$ cat src/rtl/led_code_sched.sv
// Shares one status LED among N_SRC activity sources.
// Each served source k blinks k+1 pulses, then the LED stays dark for a gap.
module led_code_sched #(
    parameter int unsigned N_SRC     = 4,
    parameter logic        LED_OFF   = 1'b1,
    parameter logic [23:0] TICK_DIV  = 24'd249_999,
    parameter logic [15:0] ON_TICKS  = 16'd15,
    parameter logic [15:0] OFF_TICKS = 16'd15,
    parameter logic [15:0] GAP_TICKS = 16'd60,
    localparam int unsigned ID_W     = $clog2(N_SRC)
) (
    input  logic             clk,
    input  logic             resetn,
    input  logic             en,
    input  logic [N_SRC-1:0] req,
    output logic             led_o,
    output logic             busy,
    output logic [ID_W-1:0]  grant_id,
    output logic [N_SRC-1:0] served
);

    localparam int unsigned PRESC_W = 24;
    localparam int unsigned TCNT_W  = 16;
    localparam logic [N_SRC-1:0] SRC_ONE = N_SRC'(1);

    typedef enum logic [1:0] {
        S_IDLE,
        S_ON,
        S_OFF,
        S_GAP
    } state_t;

    state_t              state_q;
    state_t              state_d;
    logic [PRESC_W-1:0]  presc_q;
    logic                tick_c;
    logic [TCNT_W-1:0]   tcnt_q;
    logic [TCNT_W-1:0]   tcnt_d;
    logic [ID_W-1:0]     pulses_q;
    logic [ID_W-1:0]     pulses_d;
    logic [ID_W-1:0]     grant_d;
    logic [ID_W-1:0]     pick_c;
    logic [ID_W-1:0]     arb_idx_c;
    logic                found_c;
    logic [N_SRC-1:0]    pending_q;
    logic [N_SRC-1:0]    clr_c;
    logic [N_SRC-1:0]    served_d;
    logic                led_d;
    logic                busy_d;

    // Free-running tick prescaler, independent of en and FSM state
    always_ff @(posedge clk or negedge resetn) begin
        if (!resetn) begin
            presc_q <= TICK_DIV;
        end else if (presc_q == '0) begin
            presc_q <= TICK_DIV;
        end else begin
            presc_q <= presc_q - PRESC_W'(1);
        end
    end

    assign tick_c = (presc_q == '0);

    // Pending requests; a new request wins over a same-cycle clear
    always_ff @(posedge clk or negedge resetn) begin
        if (!resetn) begin
            pending_q <= '0;
        end else begin
            pending_q <= (pending_q & ~clr_c) | req;
        end
    end

    // Round-robin search starting just after the last granted source
    always_comb begin
        found_c   = 1'b0;
        pick_c    = grant_id;
        arb_idx_c = '0;
        for (int unsigned i = 1; i <= N_SRC; i++) begin
            arb_idx_c = ID_W'((32'(grant_id) + i) % N_SRC);
            if (!found_c && pending_q[arb_idx_c]) begin
                found_c = 1'b1;
                pick_c  = arb_idx_c;
            end
        end
    end

    // Sequencer next-state and next-output logic
    always_comb begin
        state_d  = state_q;
        tcnt_d   = tcnt_q;
        pulses_d = pulses_q;
        grant_d  = grant_id;
        served_d = '0;
        clr_c    = '0;
        if (!en) begin
            state_d = S_IDLE;
        end else begin
            case (state_q)
                S_IDLE: begin
                    if (found_c) begin
                        state_d  = S_ON;
                        grant_d  = pick_c;
                        pulses_d = pick_c;
                        tcnt_d   = ON_TICKS - TCNT_W'(1);
                    end
                end
                S_ON: begin
                    if (tick_c) begin
                        if (tcnt_q == '0) begin
                            state_d = S_OFF;
                            tcnt_d  = OFF_TICKS - TCNT_W'(1);
                        end else begin
                            tcnt_d = tcnt_q - TCNT_W'(1);
                        end
                    end
                end
                S_OFF: begin
                    if (tick_c) begin
                        if (tcnt_q != '0) begin
                            tcnt_d = tcnt_q - TCNT_W'(1);
                        end else if (pulses_q == '0) begin
                            state_d = S_GAP;
                            tcnt_d  = GAP_TICKS - TCNT_W'(1);
                        end else begin
                            state_d  = S_ON;
                            pulses_d = pulses_q - ID_W'(1);
                            tcnt_d   = ON_TICKS - TCNT_W'(1);
                        end
                    end
                end
                S_GAP: begin
                    if (tick_c) begin
                        if (tcnt_q == '0) begin
                            state_d  = S_IDLE;
                            served_d = SRC_ONE << grant_id;
                            clr_c    = SRC_ONE << grant_id;
                        end else begin
                            tcnt_d = tcnt_q - TCNT_W'(1);
                        end
                    end
                end
                default: begin
                    state_d = S_IDLE;
                end
            endcase
        end
        busy_d = (state_d != S_IDLE);
        led_d  = (state_d == S_ON) ? ~LED_OFF : LED_OFF;
    end

    // State, counters and registered outputs
    always_ff @(posedge clk or negedge resetn) begin
        if (!resetn) begin
            state_q  <= S_IDLE;
            tcnt_q   <= '0;
            pulses_q <= '0;
            grant_id <= ID_W'(N_SRC - 1);
            served   <= '0;
            led_o    <= LED_OFF;
            busy     <= 1'b0;
        end else begin
            state_q  <= state_d;
            tcnt_q   <= tcnt_d;
            pulses_q <= pulses_d;
            grant_id <= grant_d;
            served   <= served_d;
            led_o    <= led_d;
            busy     <= busy_d;
        end
    end

endmodule

$ cat config.mk
export PLATFORM = asap7
export DESIGN_NAME = led_code_sched
export DESIGN_NICKNAME = d
export VERILOG_FILES = /design/src/rtl/led_code_sched.sv
export SDC_FILE = /design/constraint.sdc
export NUM_CORES = 1
export LEC_CHECK = 0
export ABC_AREA = 1
export BUFFER_PORTS_ARGS = -buffer_cell BUFx4_ASAP7_75t_R
export CORE_ASPECT_RATIO = 0.8
export CORE_UTILIZATION = 52
export CORNER = WC
export CTS_CLUSTER_SIZE = 12
export DETAILED_ROUTE_END_ITERATION = 10
export PLACE_DENSITY = 0.69
export SYNTH_ARGS = -nofsm -noshare
export SYNTH_HDL_FRONTEND = slang
export SYNTH_SLANG_ARGS = --single-unit
$ cat constraint.sdc
# times in ps, capacitances in fF
create_clock -name clk -period 590 [get_ports clk]
set_input_delay 88.5 -clock clk [delete_from_list [all_inputs] [get_ports clk]]
set_output_delay 88.5 -clock clk [all_outputs]
set_load 3 [all_outputs]
$ cat asap7_excerpts/config.mk
# Some lines of asap7/config.mk
# The design's config.mk overrides what is set with ?=.
export DONT_USE_CELLS          = *x1p*_ASAP7* *xp*_ASAP7*
export DONT_USE_CELLS          += SDF* ICG*
export IO_PLACER_H             ?= M4
export IO_PLACER_V             ?= M5
export PLACE_DENSITY ?= 0.60
export MIN_ROUTING_LAYER       ?= M2
export MIN_CLK_ROUTING_LAYER   ?= M4
export MAX_ROUTING_LAYER       ?= M7
$ cat asap7_excerpts/tech.lef
# Some lines of asap7/lef/asap7_tech_1x_201209.lef
LAYER M2
  TYPE ROUTING ;
  DIRECTION HORIZONTAL ;
  WIDTH 0.018 ;
  PITCH 0.045 0.036 ;
END M2
LAYER M3
  TYPE ROUTING ;
  DIRECTION VERTICAL ;
  PITCH 0.036 ;
  WIDTH 0.018 ;
END M3
LAYER M4
  TYPE ROUTING ;
  DIRECTION HORIZONTAL ;
  PITCH 0.048 ;
  WIDTH 0.024 ;
END M4
LAYER M5
  TYPE ROUTING ;
  DIRECTION VERTICAL ;
  PITCH 0.048 ;
  WIDTH 0.024 ;
END M5
LAYER M6
  TYPE ROUTING ;
  DIRECTION HORIZONTAL ;
  PITCH 0.064 ;
  WIDTH 0.032 ;
END M6
LAYER M7
  TYPE ROUTING ;
  DIRECTION VERTICAL ;
  PITCH 0.064 ;
  WIDTH 0.032 ;
  TYPE ROUTING ;
  DIRECTION VERTICAL ;
END M7
# Some lines of asap7/lef/asap7sc7p5t_28_R_1x_220121a.lef
SITE asap7sc7p5t
  CLASS CORE ;
  SIZE 0.054 BY 0.270 ;
END asap7sc7p5t
$ cat asap7_excerpts/setRC.tcl
# Some lines of asap7/setRC.tcl
# kohm/um and fF/um, for estimates until the routed wires are extracted.
set_layer_rc -layer M2 -resistance 4.62311E-02 -capacitance 1.84542E-01
set_layer_rc -layer M3 -resistance 3.63251E-02 -capacitance 1.53955E-01
set_layer_rc -layer M4 -resistance 2.03083E-02 -capacitance 1.89434E-01
set_layer_rc -layer M5 -resistance 1.93005E-02 -capacitance 1.71593E-01
set_layer_rc -layer M6 -resistance 1.18619E-02 -capacitance 1.76146E-01
set_layer_rc -layer M7 -resistance 1.25311E-02 -capacitance 1.47030E-01
set_wire_rc -signal -resistance 3.23151E-02 -capacitance 1.73323E-01
set_wire_rc -clock -resistance 5.13971E-02 -capacitance 1.44549E-01
$ cat asap7_excerpts/cells.lib
/* Excerpt of the cell library that the flow read, with its values unchanged. Cells: for some kinds
   of gate, the type with the most total area after synthesis of the first run. Some cells of the
   worst setup path after synthesis of the first run are included. Delay tables are given for some
   arcs of that path, cut to the rows and columns near its slews and loads. Units and nominal
   conditions, the same in each file, are given once. Everything else is left out. */
/* asap7/lib/NLDM/asap7sc7p5t_AO_RVT_SS_nldm_211120.lib.gz */
library (asap7sc7p5t_AO_RVT_SS_nldm_211120) {
  delay_model : table_lookup;
  capacitive_load_unit (1,ff);
  leakage_power_unit : "1pW";
  time_unit : "1ps";
  voltage_unit : "1V";
  nom_temperature : 100;
  nom_voltage : 0.63;
  operating_conditions (PVT_0P63V_100C) {
    process : 1;
    temperature : 100;
    voltage : 0.63;
  }
  lu_table_template (delay_template_7x7_x1) {
    variable_1 : input_net_transition;
    variable_2 : total_output_net_capacitance;
  }
  cell (AOI21x1_ASAP7_75t_R) {
    area : 0.11664;
    pin (Y) {
      direction : output;
      function : "(!A1 * !B) + (!A2 * !B)";
      timing () {
        related_pin : "A2";
        timing_sense : negative_unate;
        timing_type : combinational;
        cell_fall (delay_template_7x7_x1) {
          index_1 ("80, 160");
          index_2 ("1.44, 2.88, 5.76, 11.52");
          values ( \
            "29.4276, 37.9724, 52.5828, 78.2096", \
            "38.9554, 50.2978, 68.5591, 98.1396" \
          );
        }
      }
    }
    pin (A1) {
      direction : input;
      capacitance : 1.02945;
    }
    pin (A2) {
      direction : input;
      capacitance : 0.885352;
    }
    pin (B) {
      direction : input;
      capacitance : 1.06635;
    }
  }
}
/* asap7/lib/NLDM/asap7sc7p5t_INVBUF_RVT_SS_nldm_220122.lib.gz */
library (asap7sc7p5t_INVBUF_RVT_SS_nldm_211120) {
  lu_table_template (delay_template_7x7_x1) {
    variable_1 : input_net_transition;
    variable_2 : total_output_net_capacitance;
  }
  cell (INVx1_ASAP7_75t_R) {
    area : 0.04374;
    pin (Y) {
      direction : output;
      function : "!A";
      timing () {
        related_pin : "A";
        timing_sense : negative_unate;
        timing_type : combinational;
        cell_fall (delay_template_7x7_x1) {
          index_1 ("40, 80, 160");
          index_2 ("0.72, 1.44, 2.88");
          values ( \
            "17.9629, 23.5335, 31.9242", \
            "24.2246, 32.2549, 44.0278", \
            "32.7812, 43.8698, 60.0924" \
          );
        }
      }
    }
    pin (A) {
      direction : input;
      capacitance : 0.578766;
    }
  }
}
/* asap7/lib/NLDM/asap7sc7p5t_OA_RVT_SS_nldm_211120.lib.gz */
library (asap7sc7p5t_OA_RVT_SS_nldm_211120) {
  cell (OAI21x1_ASAP7_75t_R) {
    area : 0.11664;
    leakage_power () {
      value : 1909.21;
    }
    pin (Y) {
      direction : output;
      function : "(!A1 * !A2) + (!B)";
    }
    pin (A1) {
      direction : input;
      capacitance : 1.02824;
    }
    pin (A2) {
      direction : input;
      capacitance : 0.874367;
    }
    pin (B) {
      direction : input;
      capacitance : 1.16756;
    }
  }
}
/* asap7/lib/NLDM/asap7sc7p5t_SEQ_RVT_SS_nldm_220123.lib */
library (asap7sc7p5t_SEQ_RVT_SS_nldm_220123) {
  cell (DFFASRHQNx1_ASAP7_75t_R) {
    area : 0.37908;
    leakage_power () {
      value : 4004.39;
    }
    pin (QN) {
      direction : output;
      function : "IQN";
    }
    pin (CLK) {
      direction : input;
      capacitance : 0.433982;
    }
    pin (D) {
      direction : input;
      capacitance : 0.527811;
    }
    pin (RESETN) {
      direction : input;
      capacitance : 0.704025;
    }
    pin (SETN) {
      direction : input;
      capacitance : 1.02641;
    }
    ff (IQN,IQNN) {
      clear : "!SETN";
      clocked_on : "CLK";
      next_state : "!D";
      preset : "!RESETN";
    }
  }
}
/* asap7/lib/NLDM/asap7sc7p5t_SIMPLE_RVT_SS_nldm_211120.lib.gz */
library (asap7sc7p5t_SIMPLE_RVT_SS_nldm_211120) {
  lu_table_template (delay_template_7x7_x1) {
    variable_1 : input_net_transition;
    variable_2 : total_output_net_capacitance;
  }
  cell (NAND2x1_ASAP7_75t_R) {
    area : 0.08748;
    leakage_power () {
      value : 1019.9;
    }
    pin (Y) {
      direction : output;
      function : "(!A) + (!B)";
    }
    pin (A) {
      direction : input;
      capacitance : 0.924899;
    }
    pin (B) {
      direction : input;
      capacitance : 0.924444;
    }
  }
  cell (NAND2x2_ASAP7_75t_R) {
    area : 0.1458;
    pin (Y) {
      direction : output;
      function : "(!A) + (!B)";
      timing () {
        related_pin : "B";
        timing_sense : negative_unate;
        timing_type : combinational;
        cell_rise (delay_template_7x7_x1) {
          index_1 ("40, 80");
          index_2 ("2.88, 5.76, 11.52");
          values ( \
            "29.5775, 39.4848, 58.0699", \
            "39.5017, 52.8463, 73.075" \
          );
        }
      }
    }
    pin (A) {
      direction : input;
      capacitance : 1.79122;
    }
    pin (B) {
      direction : input;
      capacitance : 1.91095;
    }
  }
  cell (NOR2x1_ASAP7_75t_R) {
    area : 0.08748;
    leakage_power () {
      value : 1352.53;
    }
    pin (Y) {
      direction : output;
      function : "(!A * !B)";
      timing () {
        related_pin : "A";
        timing_sense : negative_unate;
        timing_type : combinational;
        cell_fall (delay_template_7x7_x1) {
          index_1 ("40, 80, 160");
          index_2 ("2.88, 5.76, 11.52");
          values ( \
            "35.9602, 49.8647, 77.89", \
            "49.1963, 65.5221, 93.3472", \
            "68.5181, 90.6727, 124.382" \
          );
        }
      }
    }
    pin (A) {
      direction : input;
      capacitance : 0.940205;
    }
    pin (B) {
      direction : input;
      capacitance : 0.955654;
    }
  }
}
== Cells and area after synthesis of the first run, for the excerpt's cell types ==
{| class="wikitable"
|+ Cells by type
! library cell !! number !! total area (um^2)
|-
| DFFASRHQNx1 || 56 || 21.228
|-
| NAND2x1 || 61 || 5.336
|-
| OAI21x1 || 36 || 4.199
|-
| NOR2x1 || 41 || 3.587
|-
| INVx1 || 49 || 2.143
|-
| AOI21x1 || 18 || 2.100
|-
| NAND2x2 || 8 || 1.166
|-
| other types (24) || 116 || 12.758
|-
| all cells || 385 || 52.517
|}

== Worst setup path after synthesis of the first run, arc by arc ==
OpenSTA, ideal clock, no wires.

* Path type: register to register
* Clock arrival at the launching flip-flop: 0.0 ps

{| class="wikitable"
|+ Arc by arc
! library cell !! pins !! edge in and out !! input transition (ps) !! fanout !! load capacitance (fF) !! arc delay (ps)
|-
| DFFASRHQNx1 || CLK->QN || rise->fall || 0.0 || 4 || 4.50 || 113.6
|-
| NAND2x2 || B->Y || fall->rise || 75.3 || 4 || 3.02 || 39.0
|-
| NOR2x1 || A->Y || rise->fall || 44.8 || 5 || 4.82 || 47.1
|-
| NAND2x2 || A->Y || fall->rise || 59.4 || 5 || 3.45 || 40.1
|-
| INVx1 || A->Y || rise->fall || 45.6 || 1 || 1.21 || 22.8
|-
| NAND3x1 || A->Y || fall->rise || 23.5 || 7 || 5.20 || 50.5
|-
| AOI21x1 || A2->Y || rise->fall || 93.9 || 7 || 4.79 || 50.2
|-
| INVx2 || A->Y || fall->rise || 63.1 || 5 || 5.59 || 42.9
|-
| OAI21x1 || B->Y || rise->fall || 53.5 || 1 || 0.87 || 24.5
|-
| OAI21x1 || A2->Y || fall->rise || 26.0 || 1 || 0.53 || 18.9
|}

* Arrival: 449.6 ps
* Data required time: 550.9 ps
* Setup slack: 101.2 ps

==> results.md, run 1 <==
* Worst hold path depth at 3
* Status: finished, final reports clean
* Synth top area cells: DFFASRHQNx1 (40%), NAND2x1 (10%), OAI21x1 (8.0%)
* Skew final at 7.36 ps
* FF-to-FF setup slack at 34 ps
* Slew @ Worst Pin at roughly 240 ps
* Congestion Overflow GR at 0
* Post-layout nets at between 400 and 500
* Vias at about 3400
* Sink Count at between 50 and 60
* CP max-delay cell: DFFASRHQNx1
* Critical-path maximum fanout at 10
* Syn Area/Cell at between 0.1 and 0.15 sq um
* F_max at 1800 MHz
* Post-Route Utilization at 61.3%
* Crit path DAT at 614 ps
* Final Cycle Share at 94.2%
* Fin crit period at 556 ps
* GPL Wtd Cong at 0.547
* Placed instance count at 518
* Routed wl M4 at 57 um
* Reg2Reg Capture Point: tcnt_q[8]
* Yosys cell types at 31
* Yosys warnings at 1
* Synthesis-stage register bit count at 56
* Vias in the first global route at around 3100
* Synth-to-Final Area Change at 12.7%
* R2R cell count at 11
* CP startpoint kind: flip-flop
* Worst VDD drop at 3.21 mV
* PD cells at 4370 nW/um^2
* Layout Cells excl Fill at 526
* CP delay by family, top: simple AND/OR/NAND/NOR gates
* Headroom to the max-slew limit at 25.2%
* CTS tree: built
* Diodes inserted at 0
* Post-CTS Repair Setup Buffers at 0
* Dpl hpwl at 660 um
* Synth top area share at roughly two fifths
* Hold EP: pending_q[1]
* Placeable Area at 96.6 sq um
* 1st-iter DRT viols at 46
* Global Route M2 Usage at about a fifth
* CP bufs+invs at 3
* Final setup violation count at 0
* Clock insertion delay at the later pin of the skew report at 88 ps
* DR DRC count at 0
* Top cell by count, worst path: NAND2x1
* Main synth FF type: DFFASRHQNx1
* Setup total negative slack at 0 ps
* Synthesized area at 52.5 sq um
* Final Hold Fails at 0
* Async SR Flop Fraction at 100%
* Hold_sp: req[1]
* Drt first pass iters at 4
* M2 Wirelength at 372 um
* First-pass GRT wire length at around 1500 um
* GRT Max-Usage Layer: M2
* Max Cap Violations at 0
* Max clock buf depth at 2
* DR vias/cell at approximately 6.4
* Worst-path cell chain: BUFx2 > INVx5 > NAND2x1 > NAND2x1 > NAND2x1 > OAI21x1 > NAND2x1 > NAND2x1 > BUFx3 > NAND2x1 > OAI21x1
* Largest net degree at the start of global routing at 57
* Crit path kind: reg2reg
* Final Max Tran Viols at 0
* M3 routed WL at approximately 420 um
* Ports at 15
* Routed WL at roughly 860 um
* Post-CTS Resized at 0
* WL per Instance at 1.63 um
* Total power at about 0.00026 W
* P_leak at 605 nW
* Hold Path Class: in2reg
* Clk pin slew, worst setup/hold paths at a little under 50 ps
* Share of cells above drive strength 1 at 19.0%
* Most instantiated cells after synthesis: NAND2x1 (61), DFFASRHQNx1 (56), INVx1 (49), NOR2x1 (41), OAI21x1 (36)
* Crit-path max cell delay at between 90 and 100 ps
* Dominant cell type by area after synthesis: DFFASRHQNx1
* M3 global-route usage at 14.8%
* WP data required at 648 ps
* Top-count cell post-synth: NAND2x1
* RSZ-0062 raised after global routing: false
* Antenna-violating nets left at 0
* M4 GRT Util at 1.71%
* Reg-to-reg critical path startpoint: grant_id[0]
* Number of fill cells in the layout at 540
* Clock Tree Root: BUFx4
* Chip width at 13.2 um
* DIE AREA at approximately 150 sq um
* GRT Total Usage at 7.57%
* IO buf count at 14
* Initial Utilization at 54.4%
* # hold bufs at CTS at 0
* TritonCTS Buffers at 5
* Post-synthesis sequential area ratio at 40.4%
* Max H-tree Level at 2
* Gate Count Post-Synth at between 300 and 400
* Crit. End Element: flip-flop
* Die H at 11.0 um
* Num rows at 32
==> logic make-up after synthesis <==
logic type | synth area share [%]
and+or+nand+nor | 28.6
AOI/OAI and AO/OA | 19.2
DFF | 40.4
xor gates and xnor gates | 5.80
buffers and inverters | 5.89
other | 0.0833
==> routing by layer <==
layer	share of wire, %	vias up
M4	6.7	10
M3	49	131
M2	43	1932
M1	-	1315
M6	0	0
M7	0	-
M5	1.1	0
==> power breakdown <==
group | switching, W | internal [W]
Combinational | 0.0000720 | 0.0000501
Clock | 0.0000296 | 0.0000155
Sequential | 0.0000123 | 0.0000784
Total | 0.000114 | 0.000144
==> worst register-to-register path, delay by kind of cell (launching register included) <==
family / cells / stage delay, ps
AO/OA/AOI/OAI: 2 / 55
buffers and inverters: 3 / 159
flip-flops: 1 / 100
AND/OR/NAND/NOR: 6 / 213
==> cells in the final DEF, fill, tap and decap left out, types with 8 or more instances in the layout <==
cell / count
AND2x2: 12
AO21x1: 28
AOI21x1: 18
BUFx4: 19
DFFASRHQNx1: 56
INVx1: 49
NAND2x1: 61
NAND2x2: 8
NOR2x1: 41
OA21x2: 9
OAI21x1: 36
TIEHIx1: 56
XOR2x2: 14
==> layout make-up <==
cell class	instances	area (sq um)	area share [%]
clock buffer	6	0.583	0.986
clock inverter	2	0.437	0.739
inverter	53	2.49	4.21
multi-input combinational	268	28.2	47.6
sequential	56	21.2	35.9
tap	64	1.87	3.15
tie	56	2.45	4.14
timing repair buffer	21	1.95	3.30
==> sequential cells by signal, indices dropped and copies added (netlist names) <==
register and cells:
tcnt_q 16, state_q 2, served 4, busy 1, presc_q 24, pulses_q 2
led_o 1, pending_q 4, grant_id 2
==> worst max path at each step <==
stage | startpoint | endpoint | cells after the start
floorplan | tcnt_q[0] | tcnt_q[10] | 9
global placement | grant_id[0] | tcnt_q[8] | 11
detailed placement | grant_id[0] | tcnt_q[2] | 11
CTS | grant_id[0] | tcnt_q[2] | 11
global route | grant_id[0] | tcnt_q[2] | 11
finish | grant_id[0] | tcnt_q[8] | 11
==> metrics by stage <==
step	hold slack [ps]	area, sq um	worst slack [ps]
floorplan	45.7	54.9	101
global placement	80.4	58.1	52.9
detailed placement	85.6	58.1	39.9
CTS	26.9	59.2	31.3
global route	25.0	59.2	8.00
finish	28.5	59.2	34.1
No activity file was read; power rests on OpenSTA's default activity.
==> inputs of run 2 (changes only) <==
--- a/config.mk
+++ b/config.mk
@@ -5,13 +5,13 @@
 export SDC_FILE = /design/constraint.sdc
 export NUM_CORES = 1
 export LEC_CHECK = 0
-export ABC_AREA = 1
 export BUFFER_PORTS_ARGS = -buffer_cell BUFx4_ASAP7_75t_R
 export CORE_ASPECT_RATIO = 0.8
 export CORE_UTILIZATION = 52
 export CORNER = WC
 export CTS_CLUSTER_SIZE = 12
 export DETAILED_ROUTE_END_ITERATION = 10
+export HOLD_SLACK_MARGIN = 3.0
 export PLACE_DENSITY = 0.69
 export SYNTH_ARGS = -nofsm -noshare
 export SYNTH_HDL_FRONTEND = slang
==> results.md, run 2 <==
* Status: finished, final reports clean
* Drt first pass iters at 4
* WL per Instance at 1.79 um
* Part of the power in registers at 41.9%
* Slew @ Worst Pin at between 200 and 250 ps
* Dominant cell type by area after synthesis: DFFASRHQNx1
* Simple-gate area share of the yosys netlist at a little under a quarter
* Final Cycle Share at 90.9%
* Skew final at 12.8 ps
* Post-layout nets at 370
* Clock share of power at a little over a fifth
* Worst VDD drop at 2.22 mV
* Largest family of logic cells by synthesized area: simple AND/OR/NAND/NOR gates
* Combinational Power Share at a little under two fifths
* Gate Count Post-Synth at 294
* Final Hold Fails at 0
* Congestion Overflow GR at 0
* Synth top area cells: DFFASRHQNx1 (46%), XNOR2x2 (4.9%), AND2x2 (4.4%)
* Yosys cell types at 39
* Clock insertion delay at the later pin of the skew report at 90 ps
* Post-CTS Repair Setup Buffers at 0
* WP data required at 656 ps
* Max Cap Violations at 0
* Crit-path max cell delay at roughly 120 ps
* DIE AREA at between 100 and 150 sq um
* Post-Route Utilization at around three fifths
* Vias in the first global route at 2633
* Async SR Flop Fraction at between 90% and 100%
* Critical-path maximum fanout at 9
* Most frequent cells in the layout: DFFASRHQNx1 (56), TIEHIx1 (56), INVx1 (29)
* Synth-to-Final Area Change at 12.1%
* Headroom to the max-slew limit at 33.3%
* Largest net degree at the start of global routing at 57
* Post-synthesis adder-cell area fraction at 0%
* Sink Count at 56
* Crit. End Element: flip-flop
* Crit path DAT at 602 ps
* Synthesized area at 45.9 sq um
* Diodes inserted at 0
* Post-synthesis sequential area ratio at 46.2%
* Dpl hpwl at 557 um
* Setup total negative slack at 0 ps
* Synth top area share at 46.2%
* XOR/XNOR share of the synthesized area at 5.59%
* Final setup violation count at 0
* Compound-cell area share of the yosys netlist at 18.3%
* CP max-delay cell: DFFASRHQNx1
* NetSw at between 0.00008 and 0.00009 W
* Most instantiated cells after synthesis: DFFASRHQNx1 (56), INVx1 (29), AND2x2 (23), AND3x1 (22), NAND2x1 (16)
* 1st-iter DRT viols at approximately 100
* IO buf count at 14
* First-pass GRT wire length at about 1300 um
* Yosys warnings at 1
* Initial Utilization at 54.1%
* Vias at 3047
* Register area at 21.2 sq um
* F_max at 1870 MHz
* GPL Wtd Cong at 0.538
* Switching share of power at between 30% and 40%
* Placeable Area at 84.9 sq um
* Chip width at 12.5 um
* Fin crit period at 536 ps
* Crit path kind: reg2reg
* Die H at approximately 10 um
* Routed WL at 758 um
* Largest registers: presc_q (24), tcnt_q (16)
* DR DRC count at 0
* Clock Tree Root: BUFx2
* Hold Path Class: in2reg
* # hold bufs at CTS at 0
* Post-CTS Resized at 0
* Number of fill cells in the layout at 455
* Multi-input logic area at ~22 sq um
* Clk pin slew, worst setup/hold paths at ~81 ps
* Top reg by flops: presc_q
* DR vias/cell at 7.19
* P_leak at roughly 530 nW
* TritonCTS Buffers at 5
* Top-count cell post-synth: DFFASRHQNx1
* Synthesis-stage register bit count at 56
* CTS tree: built
* Max H-tree Level at 2
* P_int at 0.000138 W
* Syn Area/Cell at 0.156 sq um
* Antenna-violating nets left at 0
* Ports at 15
* Max clock buf depth at 2
* GRT Total Usage at a little over 7%
* PD cells at about 4300 nW/um^2
* Share of cells above drive strength 1 at 28.8%
* Worst-path cell chain: AND5x2 > AND5x2 > BUFx2 > AND3x1 > AND3x1 > XNOR2x2 > AND2x2
* Largest register FFs at 24
* Main synth FF type: DFFASRHQNx1
* Num rows at 30
* RSZ-0062 raised after global routing: false
* CP startpoint kind: flip-flop
* Final Max Tran Viols at 0
run 2: cell types whose count changed after synthesis, moves of 10 or more:
cell     before  now
OAI21x1      36    9
AND3x1        7   22
INVx1        49   29
AO21x1       28   12
AND5x1        0   10
AOI21x1      18    8
NOR2x1       41    6
NAND2x1      61   16
XOR2x2       14    2
AND4x1        1   12
AND2x2       12   23
run 2: critical path: cells and delay by family (launching register included):
family	cells	cell delay, ps
AND/OR/NAND/NOR	5	293
flip-flops	1	125
buffers and inverters	1	57
XOR/XNOR	1	41
run 2: through the flow:
stage / hold WS, ps / std cells / power [W] / instance area [sq um] / setup WS [ps]
floorplan: 45.7 / 349 / 0.000164 / 48.3 / 95.2
global route: 14.1 / 424 / 0.000228 / 51.5 / 36.2
finish: 17.5 / 424 / 0.000221 / 51.5 / 53.9
CTS: 17.1 / 424 / 0.000221 / 51.5 / 52.7
detailed placement: 85.0 / 416 / 0.000176 / 50.6 / 61.7
global placement: 85.3 / 416 / 0.000175 / 50.6 / 71.4
run 2: cell families after synthesis:
kind of cell | Yosys count
compound gates | 70
simple gates | 107
xor+xnor | 16
other cells | 1
flops | 56
buf+inv | 44
run 2: area by class of cell:
cell class | instances | area share [%]
Inverter | 29 | 2.46
Sequential cell | 56 | 41.2
Clock inverter | 1 | 0.227
Tap cell | 60 | 3.40
Tie cell | 56 | 4.76
Clock buffer | 7 | 1.44
Multi-Input combinational cell | 193 | 42.6
Timing Repair Buffer | 22 | 3.91
run 2: final timing paths:
kind                        startpoint      endpoint  slack (ps)  depth (start not counted)
max                         presc_q[0]   presc_q[21]          54                          7
min                             req[1]  pending_q[1]          18                          3
max reg2reg                 presc_q[0]   presc_q[21]          54                          7
min reg2reg                pulses_q[1]   pulses_q[1]          82                          1
max in group asynchronous       resetn    presc_q[3]         449                          1
min in group asynchronous       resetn     tcnt_q[6]          31                          1
run 2: routing by layer:
layer | global-route usage [%] | vias to the layer above | wire (um)
M5 | 1.23 | 0 | 10
M7 | 0 | - | 0
M4 | 1.63 | 10 | 62
M2 | 19.5 | 1754 | 317
M3 | 13.5 | 164 | 367
M6 | 0 | 0 | 0
M1 | - | 1119 | -
run 2: power groups by stage:
stage	clock, W	sequential [W]	combinational (W)
2_1_floorplan	0	0.0000908	0.0000731
3_3_place_gp	0	0.0000944	0.0000809
3_5_place_dp	0	0.0000946	0.0000817
4_1_cts	0.0000469	0.0000925	0.0000819
5_1_grt	0.0000487	0.0000936	0.0000859
6_report	0.0000460	0.0000925	0.0000822
==> inputs of run 3 (changes only) <==
--- a/config.mk
+++ b/config.mk
@@ -12,7 +12,7 @@
 export CTS_CLUSTER_SIZE = 12
 export DETAILED_ROUTE_END_ITERATION = 10
 export HOLD_SLACK_MARGIN = 3.0
-export PLACE_DENSITY = 0.69
+export PLACE_DENSITY_LB_ADDON = 0.12
 export SYNTH_ARGS = -nofsm -noshare
 export SYNTH_HDL_FRONTEND = slang
 export SYNTH_SLANG_ARGS = --single-unit
==> constraint.sdc (replaced) <==
# times in ps, capacitances in fF
create_clock -name clk -period 636 [get_ports clk]
set_input_delay 95.4 -clock clk [delete_from_list [all_inputs] [get_ports clk]]
set_output_delay 95.4 -clock clk [all_outputs]
set_load 3 [all_outputs]
==> results.md, run 3 (synthesis results as in run 2) <==
* Num rows at 30
* Final Hold Fails at 0
* Diodes inserted at 0
* Drt first pass iters at 4
* GPL Wtd Cong at between 0.5 and 0.6
* RSZ-0062 raised after global routing: false
* Vias at 2927
* First-pass GRT wire length at 1210 um
* Status: finished, final reports clean
* Ports at 15
* Post-CTS Repair Setup Buffers at 0
* Hold Path Class: in2reg
* Max clock buf depth at 2
* Largest net degree at the start of global routing at 57
* DR DRC count at 0
* Clock insertion delay at the later pin of the skew report at around 89 ps
* Final setup violation count at 0
* Max Cap Violations at 0
* Top Metal Used: M5
* Slew @ Worst Pin at 216 ps
* Placed cell area at about 50 sq um
* Critical-path maximum fanout at 11
* P_leak at 515 nW
* Setup total negative slack at 0 ps
* M3 routed WL at 347 um
* GRT Total Usage at 7.12%
* Hold Slack at between 20 and 30 ps
* M2 Wirelength at 309 um
* Vias in the first global route at 2593
* Sink Count at 56
* Antenna-violating nets left at 0
* Top cell by count, worst path: AND5x2
* CTS tree: built
* WL per Instance at around 1.7 um
* Worst VDD drop at 2.05 mV
* Top reg by flops: presc_q
* IO buf count at 14
* Final worst slack at around 61 ps
* Largest registers: presc_q (24), tcnt_q (16)
* Congestion Overflow GR at 0
* F_max at between 1500 and 2000 MHz
* Placeable Area at between 80 and 90 sq um
* Worst-path cell chain: AND5x2 > AND5x2 > AND3x1 > OAI21x1 > OR3x1 > OAI22x1
* TritonCTS Buffers at 5
* Post-CTS Resized at 0
* Synth-to-Final Area Change at 10.7%
* # hold bufs at CTS at 0
* Crit-path max cell delay at 125 ps
* CP bufs+invs at 0
* 1st-iter DRT viols at 94
* Crit path DAT at around 630 ps
* WP data required at 691 ps
* Fin crit period at 575 ps
* Post-route cell area at 50.8 sq um
* Final Cycle Share at 90.4%
* Skew final at between 10 and 15 ps
* Max H-tree Level at 2
* Share of cells above drive strength 1 at 27.5%
* Dpl ws at 77.4 ps
* CP max-delay cell: DFFASRHQNx1
* Layout Cells excl Fill at between 400 and 500
* Clock Tree Root: BUFx2
* Crit path kind: reg2reg
* Die H at 10.4 um
* DIE AREA at 130 sq um
* DR vias/cell at 7.02
* Final Max Tran Viols at 0
* CP startpoint kind: flip-flop
* CP delay by family, top: simple AND/OR/NAND/NOR gates
* Largest register FFs at 24
* Initial Utilization at approximately 54%
* Chip width at 12.5 um
* Routed WL at 728 um
* Dpl hpwl at 527 um
* Headroom to the max-slew limit at 32.5%
* Crit. End Element: flip-flop
* Routed wl M4 at 54 um
* Most frequent cells in the layout: DFFASRHQNx1 (56), TIEHIx1 (56), INVx1 (29)
* PD cells at 3860 nW/um^2
* Post-layout nets at around 360
* Placed instance count at 410
* Clk pin slew, worst setup/hold paths at 75 ps
==> run 3: worst min-delay path, cell delays in order <==
cell and delay, ps:
BUFx4 34, INVx1 14, OAI21x1 11
==> run 3: final cells by class <==
cell class / instances / area, sq um
clock buffer: 6 / 0.539
timing repair buffer: 16 / 1.57
tap: 60 / 1.75
fill: 451 / 34.0
tie: 56 / 2.45
sequential: 56 / 21.2
multi-input combinational: 193 / 21.9
inverter: 29 / 1.27
clock inverter: 1 / 0.102
==> run 3: worst paths after layout <==
check / startpoint / endpoint / slack [ps] / cells past startpoint
max: presc_q[0] / tcnt_q[6] / 61 / 6
min: req[2] / pending_q[2] / 27 / 3
max reg2reg: presc_q[0] / tcnt_q[6] / 61 / 6
min reg2reg: pulses_q[1] / pulses_q[1] / 83 / 1
max in group asynchronous: resetn / presc_q[17] / 483 / 1
min in group asynchronous: resetn / tcnt_q[4] / 37 / 1
==> run 3: through the flow <==
| stage | util (%) | total power [W] |
|---|---|---|
| 2_1_floorplan | - | 0.000152 |
| 3_3_place_gp | 59.2 | 0.000162 |
| 3_5_place_dp | 59.2 | 0.000162 |
| 4_1_cts | 59.9 | 0.000197 |
| 5_1_grt | 59.9 | 0.000204 |
| 6_report | 59.9 | 0.000196 |
==> run 3: power breakdown <==
group          total (W)  switching (W)  internal (W)
logic          0.0000727      0.0000358     0.0000365
registers      0.0000874      0.0000137     0.0000737
clock network  0.0000359      0.0000244     0.0000115
total           0.000196      0.0000739      0.000122
==> run 3: layer usage <==
layer	up-vias	global-route usage (%)
M2	1652	18.8
M3	148	12.9
M1	1106	-
M5	0	1.90
M4	21	1.69
M6	0	0
M7	-	0
